===== src/rtl/legv8_pkg.sv =====
// LEGv8 encoding constants shared by the program loader and decode.
// Op classes, opcodes, immediate widths, fixed words, error codes.
package legv8_pkg;

  localparam logic [3:0] OP_LDUR = 4'd0;
  localparam logic [3:0] OP_STUR = 4'd1;
  localparam logic [3:0] OP_ADD  = 4'd2;
  localparam logic [3:0] OP_ADDI = 4'd3;
  localparam logic [3:0] OP_SUB  = 4'd4;
  localparam logic [3:0] OP_AND  = 4'd5;
  localparam logic [3:0] OP_ORR  = 4'd6;
  localparam logic [3:0] OP_CBZ  = 4'd7;
  localparam logic [3:0] OP_CBNZ = 4'd8;
  localparam logic [3:0] OP_B    = 4'd9;
  localparam logic [3:0] OP_HALT = 4'd10;
  localparam logic [3:0] OP_NOP  = 4'd11;

  localparam logic [10:0] OPC_ADD  = 11'b10001011000;
  localparam logic [10:0] OPC_SUB  = 11'b11001011000;
  localparam logic [10:0] OPC_AND  = 11'b10001010000;
  localparam logic [10:0] OPC_ORR  = 11'b10101010000;
  localparam logic [10:0] OPC_LDUR = 11'b11111000010;
  localparam logic [10:0] OPC_STUR = 11'b11111000000;
  localparam logic [9:0]  OPC_ADDI = 10'b1001000100;
  localparam logic [7:0]  OPC_CBZ  = 8'b10110100;
  localparam logic [7:0]  OPC_CBNZ = 8'b10110101;
  localparam logic [5:0]  OPC_B    = 6'b000101;

  localparam int IMM_W_I  = 12;
  localparam int IMM_W_D  = 9;
  localparam int IMM_W_CB = 19;
  localparam int IMM_W_B  = 26;

  localparam logic [31:0] HALT_WORD = {11'h7FF, 21'b0};
  localparam logic [31:0] NOP_WORD  = 32'h0000_0000;

  localparam logic [1:0] ERR_NONE = 2'd0;
  localparam logic [1:0] ERR_IMM  = 2'd1;
  localparam logic [1:0] ERR_FULL = 2'd2;
  localparam logic [1:0] ERR_OP   = 2'd3;

  typedef struct packed {
    logic [3:0]  op;
    logic [4:0]  rd;
    logic [4:0]  rn;
    logic [4:0]  rm;
    logic [63:0] imm;
  } fields_t;

  // True when imm survives truncation to n bits and sign-extension back.
  function automatic logic imm_fits(input logic [63:0] imm, input int n);
    logic [63:0] hi;
    hi = $signed(imm) >>> (n - 1);
    return (hi == '0) || (&hi);
  endfunction

endpackage


===== src/rtl/instr_pack.sv =====
// Combinational LEGv8 packer: fields -> instruction word,
// plus immediate-range and op-class legality flags.
module instr_pack
  import legv8_pkg::*;
(
  input  fields_t     f,
  output logic [31:0] wdata,
  output logic        imm_ok,
  output logic        op_ok
);

  always_comb begin
    wdata  = NOP_WORD;
    imm_ok = 1'b1;
    op_ok  = 1'b1;
    unique case (f.op)
      OP_LDUR: begin
        wdata  = {OPC_LDUR, f.imm[8:0], 2'b00, f.rn, f.rd};
        imm_ok = imm_fits(f.imm, IMM_W_D);
      end
      OP_STUR: begin
        wdata  = {OPC_STUR, f.imm[8:0], 2'b00, f.rn, f.rd};
        imm_ok = imm_fits(f.imm, IMM_W_D);
      end
      OP_ADD:  wdata = {OPC_ADD, f.rm, 6'b0, f.rn, f.rd};
      OP_SUB:  wdata = {OPC_SUB, f.rm, 6'b0, f.rn, f.rd};
      OP_AND:  wdata = {OPC_AND, f.rm, 6'b0, f.rn, f.rd};
      OP_ORR:  wdata = {OPC_ORR, f.rm, 6'b0, f.rn, f.rd};
      OP_ADDI: begin
        wdata  = {OPC_ADDI, f.imm[11:0], f.rn, f.rd};
        imm_ok = imm_fits(f.imm, IMM_W_I);
      end
      OP_CBZ: begin
        wdata  = {OPC_CBZ, f.imm[18:0], f.rd};
        imm_ok = imm_fits(f.imm, IMM_W_CB);
      end
      OP_CBNZ: begin
        wdata  = {OPC_CBNZ, f.imm[18:0], f.rd};
        imm_ok = imm_fits(f.imm, IMM_W_CB);
      end
      OP_B: begin
        wdata  = {OPC_B, f.imm[25:0]};
        imm_ok = imm_fits(f.imm, IMM_W_B);
      end
      OP_HALT: wdata = HALT_WORD;
      OP_NOP:  wdata = NOP_WORD;
      default: op_ok = 1'b0;
    endcase
  end

endmodule


===== src/rtl/instr_encoder.sv =====
// Boot/test program loader: packs field bundles into LEGv8 words
// and writes them to consecutive instruction-memory addresses.
module instr_encoder
  import legv8_pkg::*;
#(
  parameter int ADDR_W = 8
) (
  input  logic              clk,
  input  logic              reset_n,
  input  logic              in_valid,
  output logic              in_ready,
  input  logic [3:0]        in_op,
  input  logic [4:0]        in_rd,
  input  logic [4:0]        in_rn,
  input  logic [4:0]        in_rm,
  input  logic [63:0]       in_imm,
  output logic              mem_we,
  output logic [ADDR_W-1:0] mem_addr,
  output logic [31:0]       mem_wdata,
  input  logic              mem_ack,
  output logic              done,
  output logic              err,
  output logic [1:0]        err_code,
  output logic [ADDR_W:0]   count
);

  localparam logic [1:0] S_IDLE  = 2'd0;
  localparam logic [1:0] S_WRITE = 2'd1;
  localparam logic [1:0] S_DONE  = 2'd2;
  localparam logic [1:0] S_ERR   = 2'd3;

  localparam logic [ADDR_W-1:0] LAST   = '1;
  localparam logic [ADDR_W-1:0] A_ONE  = {{(ADDR_W-1){1'b0}}, 1'b1};
  localparam logic [ADDR_W:0]   C_ONE  = {{ADDR_W{1'b0}}, 1'b1};

  logic [1:0]  state;
  logic        is_halt;
  fields_t     f;
  logic [31:0] pw;
  logic        imm_ok;
  logic        op_ok;
  logic        accept;

  assign f = {in_op, in_rd, in_rn, in_rm, in_imm};

  instr_pack u_pack (
    .f      (f),
    .wdata  (pw),
    .imm_ok (imm_ok),
    .op_ok  (op_ok)
  );

  // Outputs decode straight from state so reset drops mem_we at once.
  assign in_ready = (state == S_IDLE);
  assign mem_we   = (state == S_WRITE);
  assign done     = (state == S_DONE);
  assign err      = (state == S_ERR);
  assign accept   = in_valid && in_ready;

  always_ff @(posedge clk or negedge reset_n) begin
    if (!reset_n) begin
      state     <= S_IDLE;
      mem_addr  <= '0;
      mem_wdata <= '0;
      err_code  <= ERR_NONE;
      count     <= '0;
      is_halt   <= 1'b0;
    end else begin
      unique case (state)
        S_IDLE: begin
          if (accept) begin
            if (!op_ok) begin
              state    <= S_ERR;
              err_code <= ERR_OP;
            end else if (!imm_ok) begin
              state    <= S_ERR;
              err_code <= ERR_IMM;
            end else begin
              state     <= S_WRITE;
              mem_wdata <= pw;
              is_halt   <= (in_op == OP_HALT);
            end
          end
        end
        S_WRITE: begin
          if (mem_ack) begin
            count <= count + C_ONE;
            if (is_halt) begin
              state <= S_DONE;
            end else if (mem_addr == LAST) begin
              state    <= S_ERR;
              err_code <= ERR_FULL;
            end else begin
              mem_addr <= mem_addr + A_ONE;
              state    <= S_IDLE;
            end
          end
        end
        default: ;
      endcase
    end
  end

endmodule


===== config.mk =====
export PLATFORM = ihp-sg13g2
export DESIGN_NAME = instr_encoder
export DESIGN_NICKNAME = d
export VERILOG_FILES = /design/src/rtl/legv8_pkg.sv /design/src/rtl/instr_pack.sv /design/src/rtl/instr_encoder.sv
export SDC_FILE = /design/constraint.sdc
export NUM_CORES = 1
export LEC_CHECK = 0
export BUFFER_PORTS_ARGS = -buffer_cell sg13g2_buf_1
export CORE_ASPECT_RATIO = 1.75
export CORE_MARGIN = 18
export CORE_UTILIZATION = 54
export CTS_CLUSTER_SIZE = 6
export DETAILED_ROUTE_END_ITERATION = 8
export GPL_TIMING_DRIVEN = 0
export PLACE_DENSITY = 0.95
export SLEW_MARGIN = 10
export SYNTH_ARGS = -nofsm -noshare
export SYNTH_HDL_FRONTEND = slang
export SYNTH_SLANG_ARGS = --single-unit

===== constraint.sdc =====
create_clock -name clk -period 3.1 [get_ports clk]
set_clock_uncertainty 0.05 [all_clocks]
set_input_delay 0.775 -clock clk [delete_from_list [all_inputs] [get_ports clk]]
set_output_delay 0.775 -clock clk [all_outputs]
set_load 0.05 [all_outputs]

==> key figures, run 1 <==
Clock tree
  – Clock latency on the worst-skew pair: approximately 0.23 ns
  – Root buf cell: buf_4
  – Clock-pin transition on the worst setup and hold timing paths: 0.05 ns
  – Total CTS buffers: 9
  – CTS tree: done
  – Hold_buf cts: 0
  – CTS max path bufs: 2
  – H-tree depth: 3
  – # resized after CTS: 0
  – CTS sink count: 54
  – Post-CTS setup buffers: 0

Final layout
  – Diodes inserted: 0
  – Share of cells above drive strength 1: 0.0390
  – Layout net count: 626
  – Final core utilization: 0.675
  – Most common cell after layout, fill and taps aside: buf_1
  – Post-route insts no fill: approximately 540
  – P&R area growth vs syn: 22.9%
  – Commonest non-fill, non-tap cells in the layout: buf_1 (176), dfrbpq_1 (54), a22oi_1 (43)

Route
  – Vias: 3,694
  – Drt initial violations: 440
  – Routed WL per cell: approximately 29 um
  – 1st-pass router iterations: 5
  – DRC violations left: 0
  – Aggregate routed wire length: 15,800 um
  – Antenna viol nets, final: 0
  – Vias per inst: just under 7

Timing
  – Final Critical Period: 2.62 ns
  – Max frequency: 0.382 GHz
  – Minimum hold slack: about 0.23 ns
  – Fin crit share: 0.844
  – Rel. slew slack: 0.865
  – Setup-failing EPs final: 0
  – Fin. max-slew vios: 0
  – Worst slew pin tran: ~0.34 ns
  – Max-fanout violation count: 0
  – RSZ-0062 raised after global routing: false
  – Final Hold Viols: 0
  – Post-Route Setup TNS: 0 ns

Yosys
  – Synth area leader: dfrbpq_1
  – Cell Area, Synth: 0.00585 mm^2
  – Syn nets: 450
  – Share of the synthesized area in the top cell type: 0.452
  – Synth top area cells: dfrbpq_1 (45%), a22oi_1 (8.0%), mux2_1 (5.6%)
  – Netlist cell types: 32
  – Post-Synthesis Cells: about 360
  – Yosys warns: 1
  – Yosys reg bits: between 50 and 60
  – Sequential area share after synthesis: 0.452
  – Syn avg cell area: 16.1 um^2

Worst hold path
  – Worst Hold Depth: 1
  – HP Class: reg -> reg
  – WHS Endpoint: count[8]$_DFFE_PN0P_
  – Min-delay src: count[8]$_DFFE_PN0P_

Setup path
  – WS Path Type: in -> reg
  – FF-to-FF Start: state[0]$_DFFE_PN0P_
  – Max incr delay on CP: 0.22 ns
  – R2R Setup Slk: approximately 1.5 ns
  – Critical Path RT: approximately 3.2 ns
  – WP data arrival: 2.69 ns
  – Buf/Inv on CP: 8
  – Worst-case reg-to-reg path depth: 9
  – Crit path max-delay cell type: mux2_1
  – Crit. End Element: flop
  – CP Max Fanout: 8
  – Worst-path cell chain: buf_2 > buf_1 > inv_2 > buf_1 > nor2_1 > nand2_1 > o21ai_1 > buf_2 > a221oi_1 > a221oi_1 > buf_2 > buf_8 > buf_1 > mux2_1
  – Delay-heaviest family, CP: buffers and inverters
  – CP Launch Type: primary input
  – RR Endpoint: mem_wdata[16]$_DFFE_PN0P_

Die
  – Initial core utilization: 0.549
  – # Taps: 0
  – Die height: 174 um
  – Die area: 0.0199 mm^2
  – Io pins: 142
  – Core ar.: 0.0106 mm^2
  – Die Span X: 115 um
  – Site Rows: 36

Place
  – IO buf count: 140
  – DP HPWL: 13,600 um
  – Gpl congestion: 0.607
  – Placed cell count: about 530

Power and ir drop
  – Net Switching: between 0.9 and 1 mW
  – Combinational share of power: 0.376
  – Peak VDD IR: 2.50 mV
  – Int Power: ~1.7 mW
  – Clock Power Share: 0.094
  – Register share of total power: 0.530
  – Total Power: roughly 2.7 mW
  – Sw Ratio: 0.368
  – Leakage Power: 247 nW
  – Power Density: 377 mW/mm^2

Global routing
  – Initial antenna violation count: 0
  – Vias in the first global route: 3,420
  – Largest net degree at the start of global routing: 9
  – Gr usage total: 0.110
  – Overflow after GRT: 0
  – First-pass GRT wire length: 23,900 um

Flow run
  – Max-cap violations: 0

Outcome
  – Status: finished, final reports clean
==> synth_stat cells <==
| library cell | instances |
|---|---|
| xnor2_1 | 12 |
| nor4_1 | 13 |
| nand2_2 | 1 |
| a221oi_1 | 8 |
| or2_1 | 2 |
| xor2_1 | 4 |
| dfrbpq_1 | 54 |
| buf_8 | 2 |
| nor3_2 | 2 |
| nor2b_1 | 6 |
| nand3_1 | 16 |
| inv_2 | 1 |
| nand4_1 | 16 |
| nor4_2 | 2 |
| or3_1 | 1 |
| and2_1 | 8 |
| nor2_1 | 35 |
| nand2_1 | 28 |
| inv_1 | 8 |
| or4_1 | 3 |
| and4_1 | 2 |
| mux2_1 | 18 |
| nand2b_1 | 8 |
| a21oi_1 | 16 |
| a21o_1 | 7 |
| buf_2 | 4 |
| buf_1 | 11 |
| nor3_1 | 6 |
| a22oi_1 | 43 |
| and3_1 | 3 |
| nand3b_1 | 1 |
| o21ai_1 | 22 |
==> power by group through the flow <==
stage / Clock [mW] / Combinational, mW / Sequential, mW
floorplan: 0 / 0.308 / 1.86
detailed placement: 0 / 1.03 / 1.45
finish: 0.254 / 1.02 / 1.44
global placement: 0 / 1.00 / 1.43
CTS: 0.258 / 1.03 / 1.44
global route: 0.285 / 1.08 / 1.46
==> sequential cells by signal, indices dropped and copies added, names as in the netlist <==
register   cells
state          2
mem_wdata     32
err_code       2
count          9
is_halt        1
mem_addr       8
==> stage by stage <==
step	area, um^2	setup slack (ns)
2_1_floorplan	5850	0.909
3_3_place_gp	6870	0.660
5_1_grt	7190	0.356
6_report	7190	0.483
3_5_place_dp	7050	0.268
4_1_cts	7190	0.520
==> cell type report <==
class                   count  area (um^2)
clock inverters             2         10.9
plain buffers              17          163
multi-input cells         283         2990
fillers                   551         3460
repair buffers            165         1200
flip-flops and latches     54         2650
inverters                   9         50.8
clock buffers               9          131
==> how the worst max path moves through the flow <==
stage / end / startpoint / cells after the start
finish: mem_wdata[24]$_DFFE_PN0P_ / in_op[0] / 14
global route: mem_wdata[24]$_DFFE_PN0P_ / in_op[0] / 14
CTS: mem_wdata[24]$_DFFE_PN0P_ / in_op[0] / 14
detailed placement: mem_wdata[24]$_DFFE_PN0P_ / in_op[0] / 14
global placement: mem_wdata[5]$_DFFE_PN0P_ / in_imm[48] / 10
floorplan: mem_wdata[12]$_DFFE_PN0P_ / in_imm[37] / 9
==> layer usage <==
metal | track usage | routed length [um] | up-vias
Metal5 | 0 | 0 | -
Metal4 | 0.00860 | 2000 | 0
Metal3 | 0.139 | 5900 | 252
Metal2 | 0.308 | 7870 | 1680
Metal1 | - | - | 1762
==> cells by family after synthesis <==
kind of cell,share of synthesized area
and+or+nand+nor,0.242
AOI/OAI and AO/OA,0.174
DFF,0.452
buffers and inverters,0.0366
muxes,0.0558
xor gates and xnor gates,0.0397
No activity file was read; power rests on OpenSTA's default activity.
==> run 2, diff against run 1 <==
--- a/config.mk
+++ b/config.mk
@@ -8,11 +8,11 @@
 export BUFFER_PORTS_ARGS = -buffer_cell sg13g2_buf_1
 export CORE_ASPECT_RATIO = 1.75
 export CORE_MARGIN = 18
-export CORE_UTILIZATION = 54
+export CORE_UTILIZATION = 46
 export CTS_CLUSTER_SIZE = 6
 export DETAILED_ROUTE_END_ITERATION = 8
 export GPL_TIMING_DRIVEN = 0
-export PLACE_DENSITY = 0.95
+export PLACE_DENSITY = 0.88
 export SLEW_MARGIN = 10
 export SYNTH_ARGS = -nofsm -noshare
 export SYNTH_HDL_FRONTEND = slang
==> constraint.sdc (replaced) <==
create_clock -name clk -period 2.12 [get_ports clk]
set_clock_uncertainty 0.05 [all_clocks]
set_input_delay 0.53 -clock clk [delete_from_list [all_inputs] [get_ports clk]]
set_output_delay 0.53 -clock clk [all_outputs]
set_load 0.05 [all_outputs]
==> key figures, run 2 (synthesized netlist as in run 1, its figures left out) <==
Power and ir drop
  – Power Density: 556 mW/mm^2
  – Peak VDD IR: roughly 3.7 mV
  – Leakage Power: 351 nW

Route
  – Aggregate routed wire length: 16,000 um
  – Vias per inst: 6.67
  – Routed WL per cell: 29.2 um
  – WL Metal3: 6310 um
  – Wl on Metal2: 8040 um
  – Metal4 WL post-DR: roughly 1600 um
  – DRC violations left: 0
  – Antenna viol nets, final: 0
  – Drt initial violations: 302
  – 1st-pass router iterations: 5
  – Vias: around 3,600

Clock tree
  – Hold_buf cts: 0
  – CTS sink count: 54
  – CTS tree: done
  – Clock-pin transition on the worst setup and hold timing paths: 0.03 ns
  – Clock latency on the worst-skew pair: 0.17 ns
  – H-tree depth: 3
  – CTS max path bufs: 2
  – Total CTS buffers: 9
  – Root buf cell: buf_8

Final layout
  – Top Registers: mem_wdata: 32 flops, count: 9 flops, mem_addr: 8 flops
  – Register with the most flip-flops: mem_wdata
  – Share of cells above drive strength 1: 0.0731
  – Layout net count: between 600 and 700
  – Diodes inserted: 0
  – Post-route insts no fill: between 500 and 600
  – Most common cell after layout, fill and taps aside: buf_1
  – Commonest non-fill, non-tap cells in the layout: buf_1 (173), dfrbpq_1 (54), a22oi_1 (43)
  – P&R area growth vs syn: 27.6%
  – Max FFs per register: 32

Setup path
  – Worst-case reg-to-reg path depth: 8
  – RR Endpoint: mem_wdata[20]$_DFFE_PN0P_
  – Crit. End Element: flop
  – CP Launch Point: in_imm[52]
  – WS Path Type: in -> reg
  – CP Max Fanout: 8
  – Critical Path RT: 2.13 ns
  – Setup crit end: mem_wdata[23]$_DFFE_PN0P_
  – R2R Setup Slk: roughly 0.63 ns
  – WP data arrival: 2.08 ns
  – FF-to-FF Start: state[0]$_DFFE_PN0P_
  – CP Launch Type: primary input

Global routing
  – Initial antenna violation count: 0
  – Largest net degree at the start of global routing: 9
  – Vias in the first global route: 3,448
  – Gr usage total: 0.0976
  – Overflow after GRT: 0
  – First-pass GRT wire length: about 24,000 um

Timing
  – Rel. slew slack: 0.854
  – Fin. max-slew vios: 0
  – Max frequency: 0.482 GHz
  – Final worst slack: 0.0435 ns
  – Worst slew pin tran: 0.367 ns
  – Minimum hold slack: 0.232 ns
  – Final Hold Viols: 0
  – Final Critical Period: 2.08 ns
  – Fin crit share: 0.980
  – Setup-failing EPs final: 0
  – Max-fanout violation count: 0

Worst hold path
  – HP Class: reg -> reg
  – Min-delay src: count[8]$_DFFE_PN0P_

Outcome
  – Status: finished, final reports clean

Die
  – # Taps: 0
  – Site Rows: 39
  – Io pins: 142
  – Die height: 185 um
  – Die area: 0.0225 mm^2
  – Initial core utilization: 0.467
  – Die Span X: about 120 um
  – Core ar.: 0.0125 mm^2

Place
  – Gpl congestion: 0.639
  – Pre-CTS WS: -0.460 ns
  – Placed cell count: 528
  – DP HPWL: 13,600 um
  – IO buf count: 140

Flow run
  – Max-cap violations: 0
[run 2: per-layer routing]
layer   share of wire  track usage  vias to the layer above
Metal2           0.50        0.270                     1628
Metal5              0            0                        -
Metal4           0.10      0.00782                        2
Metal1              -            -                     1774
Metal3           0.39        0.128                      245
[run 2: critical path, stage by stage]
cell      delay [ns]
buf_1           0.07
nand4_1         0.13
or4_1           0.23
nor4_2          0.21
a21o_1          0.16
a221oi_1        0.12
a221oi_1        0.17
buf_2           0.14
buf_8           0.08
buf_8           0.08
mux2_1          0.16
[run 2: power by group]
part / switching (mW) / total (mW) / internal (mW)
logic: 1.07 / 1.50 / 0.432
clock network: 0.228 / 0.543 / 0.315
registers: 0.167 / 2.11 / 1.94
[run 2: stage by stage]
stage	setup TNS, ns	util	cell area, um^2	total power [mW]
3_3_place_gp	-2.41	0.548	6870	3.57
6_report	0	0.596	7470	4.15
4_1_cts	0	0.587	7350	4.17
5_1_grt	-0.00531	0.596	7470	4.34
3_5_place_dp	-10.98	0.563	7050	3.62
2_1_floorplan	0	-	5850	3.16
[run 2: how the worst min path moves through the flow]
stage	to	slack, ns	cells past startpoint
after floorplan	is_halt$_DFFE_PN0P_	0.26	1
after global placement	count[8]$_DFFE_PN0P_	0.22	1
after detailed placement	count[8]$_DFFE_PN0P_	0.22	1
after CTS	count[8]$_DFFE_PN0P_	0.23	1
after global routing	count[8]$_DFFE_PN0P_	0.25	1
final	count[8]$_DFFE_PN0P_	0.23	1
[run 2: final cells by class]
cell class / instances / area [um^2]
inverters: 9 / 52.6
repair buffers: 174 / 1330
plain buffers: 16 / 161
clock inverters: 2 / 10.9
clock buffers: 9 / 212
flip-flops and latches: 54 / 2650
fillers: 701 / 5060
multi-input cells: 283 / 3050
[run 2: repair_timing]
item | CTS | global route
gates resized for setup | 9 | 13
pin swaps | 6 | 11
endpoints found under the hold margin | 0 | 0
endpoints found under the setup margin | 27 | 24
cloned | 0 | 0
setup buffers | 5 | 4
==> run 3, diff against run 2 <==
--- a/config.mk
+++ b/config.mk
@@ -12,7 +12,7 @@
 export CTS_CLUSTER_SIZE = 6
 export DETAILED_ROUTE_END_ITERATION = 8
 export GPL_TIMING_DRIVEN = 0
-export PLACE_DENSITY = 0.88
+export PLACE_DENSITY = 0.79
 export SLEW_MARGIN = 10
 export SYNTH_ARGS = -nofsm -noshare
 export SYNTH_HDL_FRONTEND = slang
==> key figures, run 3 (synthesized netlist as in run 1, its figures left out) <==
Timing
  – Max-fanout violation count: 0
  – Setup-failing EPs final: 0
  – Post-Route Setup TNS: 0 ns
  – Max frequency: 0.485 GHz
  – Final Critical Period: 2.06 ns
  – Worst slew pin tran: 0.345 ns
  – Final Hold Viols: 0
  – Fin. max-slew vios: 0
  – Rel. slew slack: 0.862
  – Fin crit share: 0.972

Route
  – Routed WL per cell: 30.3 um
  – Vias per inst: about 6.7
  – Drt initial violations: 432
  – Aggregate routed wire length: 16,600 um
  – 1st-pass router iterations: 5
  – Vias: 3,664
  – Antenna viol nets, final: 0
  – DRC violations left: 0

Worst hold path
  – HP Class: reg -> reg
  – Min-delay src: mem_addr[2]$_DFFE_PN0P_
  – WHS Endpoint: mem_addr[2]$_DFFE_PN0P_
  – Worst Hold Depth: 1

Final layout
  – Commonest non-fill, non-tap cells in the layout: buf_1 (172), dfrbpq_1 (54), a22oi_1 (43)
  – Max FFs per register: 32
  – # fillers: 673
  – Share of cells above drive strength 1: 0.0858
  – Layout net count: 635
  – Register with the most flip-flops: mem_wdata
  – Diodes inserted: 0
  – P&R area growth vs syn: 28.4%
  – Final core utilization: 0.600
  – Most common cell after layout, fill and taps aside: buf_1
  – Top Registers: mem_wdata: 32 flops, count: 9 flops, mem_addr: 8 flops

Global routing
  – Overflow after GRT: 0
  – Gr usage total: 0.101
  – Largest net degree at the start of global routing: 9
  – Vias in the first global route: 3,440
  – Initial antenna violation count: 0
  – First-pass GRT wire length: 24,200 um

Clock tree
  – CTS sink count: 54
  – Clock latency on the worst-skew pair: 0.18 ns
  – Total CTS buffers: 9
  – CTS max path bufs: 2
  – Clock-pin transition on the worst setup and hold timing paths: 0.03 ns
  – Root buf cell: buf_8
  – Hold_buf cts: 0
  – CTS tree: done
  – H-tree depth: 3

Place
  – IO buf count: 140
  – DP HPWL: roughly 14,000 um
  – Gpl congestion: 0.639

Setup path
  – Critical Path RT: 2.13 ns
  – Worst-path cell chain: buf_1 > nand4_1 > or4_1 > nor4_2 > buf_2 > a21o_1 > nand2_2 > a221oi_1 > buf_2 > buf_8 > buf_8 > mux2_1
  – Max incr delay on CP: 0.24 ns
  – RR Endpoint: mem_wdata[16]$_DFFE_PN0P_
  – WS Path Type: in -> reg
  – Crit. End Element: flop
  – Buf/Inv on CP: 5
  – CP Max Fanout: 8
  – Crit path max-delay cell type: or4_1
  – CP Launch Type: primary input
  – R2R Setup Slk: 0.63 ns
  – FF-to-FF Start: state[0]$_DFFE_PN0P_
  – WP data arrival: 2.07 ns
  – Worst-case reg-to-reg path depth: 8
  – Delay-heaviest family, CP: simple AND/OR/NAND/NOR gates

Power and ir drop
  – Total Power: just over 4 mW
  – Peak VDD IR: between 4 and 5 mV
  – Power Density: 553 mW/mm^2
  – Leakage Power: 351 nW

Die
  – # Taps: 0
  – Initial core utilization: 0.467
  – Io pins: 142
  – Die Span X: 121 um
  – Die area: 0.0225 mm^2
  – Core ar.: roughly 0.013 mm^2
  – Site Rows: 39
  – Die height: 185 um

Flow run
  – Max-cap violations: 0

Outcome
  – Status: finished, final reports clean
## run 3: changes by cell type in the layout (fill, tap and decap cells not counted), sizes merged
| cell | previous run | this run |
|---|---|---|
| buf | 199 | 200 |
## run 3: what timing repair did
item                       CTS  global route
pin swaps                    4            11
cloned                       0             0
setup buffers                3             8
resized for setup            7            23
setup endpoints to repair   28            25
## run 3: worst max path at each step
stage,depth (start not counted),slack [ns],to,from
after global placement,9,-0.11,mem_wdata[16]$_DFFE_PN0P_,in_imm[49]
final,12,0.06,mem_wdata[15]$_DFFE_PN0P_,in_imm[50]
after global routing,12,-0.04,mem_wdata[15]$_DFFE_PN0P_,in_imm[43]
after CTS,12,0.008,mem_wdata[16]$_DFFE_PN0P_,in_imm[46]
after floorplan,9,0.17,mem_wdata[12]$_DFFE_PN0P_,in_imm[37]
after detailed placement,14,-0.48,mem_wdata[24]$_DFFE_PN0P_,in_op[0]
## run 3: stage by stage
step | instances | hold slack [ns] | worst slack [ns] | cell area (um^2)
after CTS | 541 | 0.242 | 0.00833 | 7310
after detailed placement | 527 | 0.233 | -0.484 | 7040
after floorplan | 363 | 0.260 | 0.174 | 5850
after global placement | 503 | 0.220 | -0.114 | 6870
final | 548 | 0.239 | 0.0592 | 7510
after global routing | 548 | 0.255 | -0.0368 | 7510
## run 3: power by group
part	internal, mW	switching, mW	total, mW
clock	0.315	0.233	0.548
combinational	0.430	1.07	1.50
sequential	1.94	0.165	2.10
## run 3: worst register-to-register path: stages, from the launching register on
cell,delay (ns)
dfrbpq_1,0.22
nor2_1,0.16
nand2_1,0.20
nor2_1,0.17
and3_1,0.15
buf_2,0.13
buf_2,0.15
nor2_1,0.05
a22oi_1,0.08
## run 3: cell type report
class                   instances  area [um^2]  share of cell area
plain buffers                  16          163              0.0217
clock buffers                   9          212              0.0283
clock inverters                 2         10.9             0.00145
inverters                       9         52.6             0.00700
multi-input cells             283         3100               0.413
flip-flops and latches         54         2650               0.352
repair buffers                175         1330               0.177
## run 3: per-layer routing
metal | GRT usage | part of all wire | wire length, um | vias to the layer above
Metal1 | - | - | - | 1775
Metal3 | 0.133 | 0.39 | 6550 | 217
Metal2 | 0.270 | 0.51 | 8410 | 1670
Metal4 | 0.0144 | 0.10 | 1660 | 2
Metal5 | 0 | 0.00090 | 15 | -
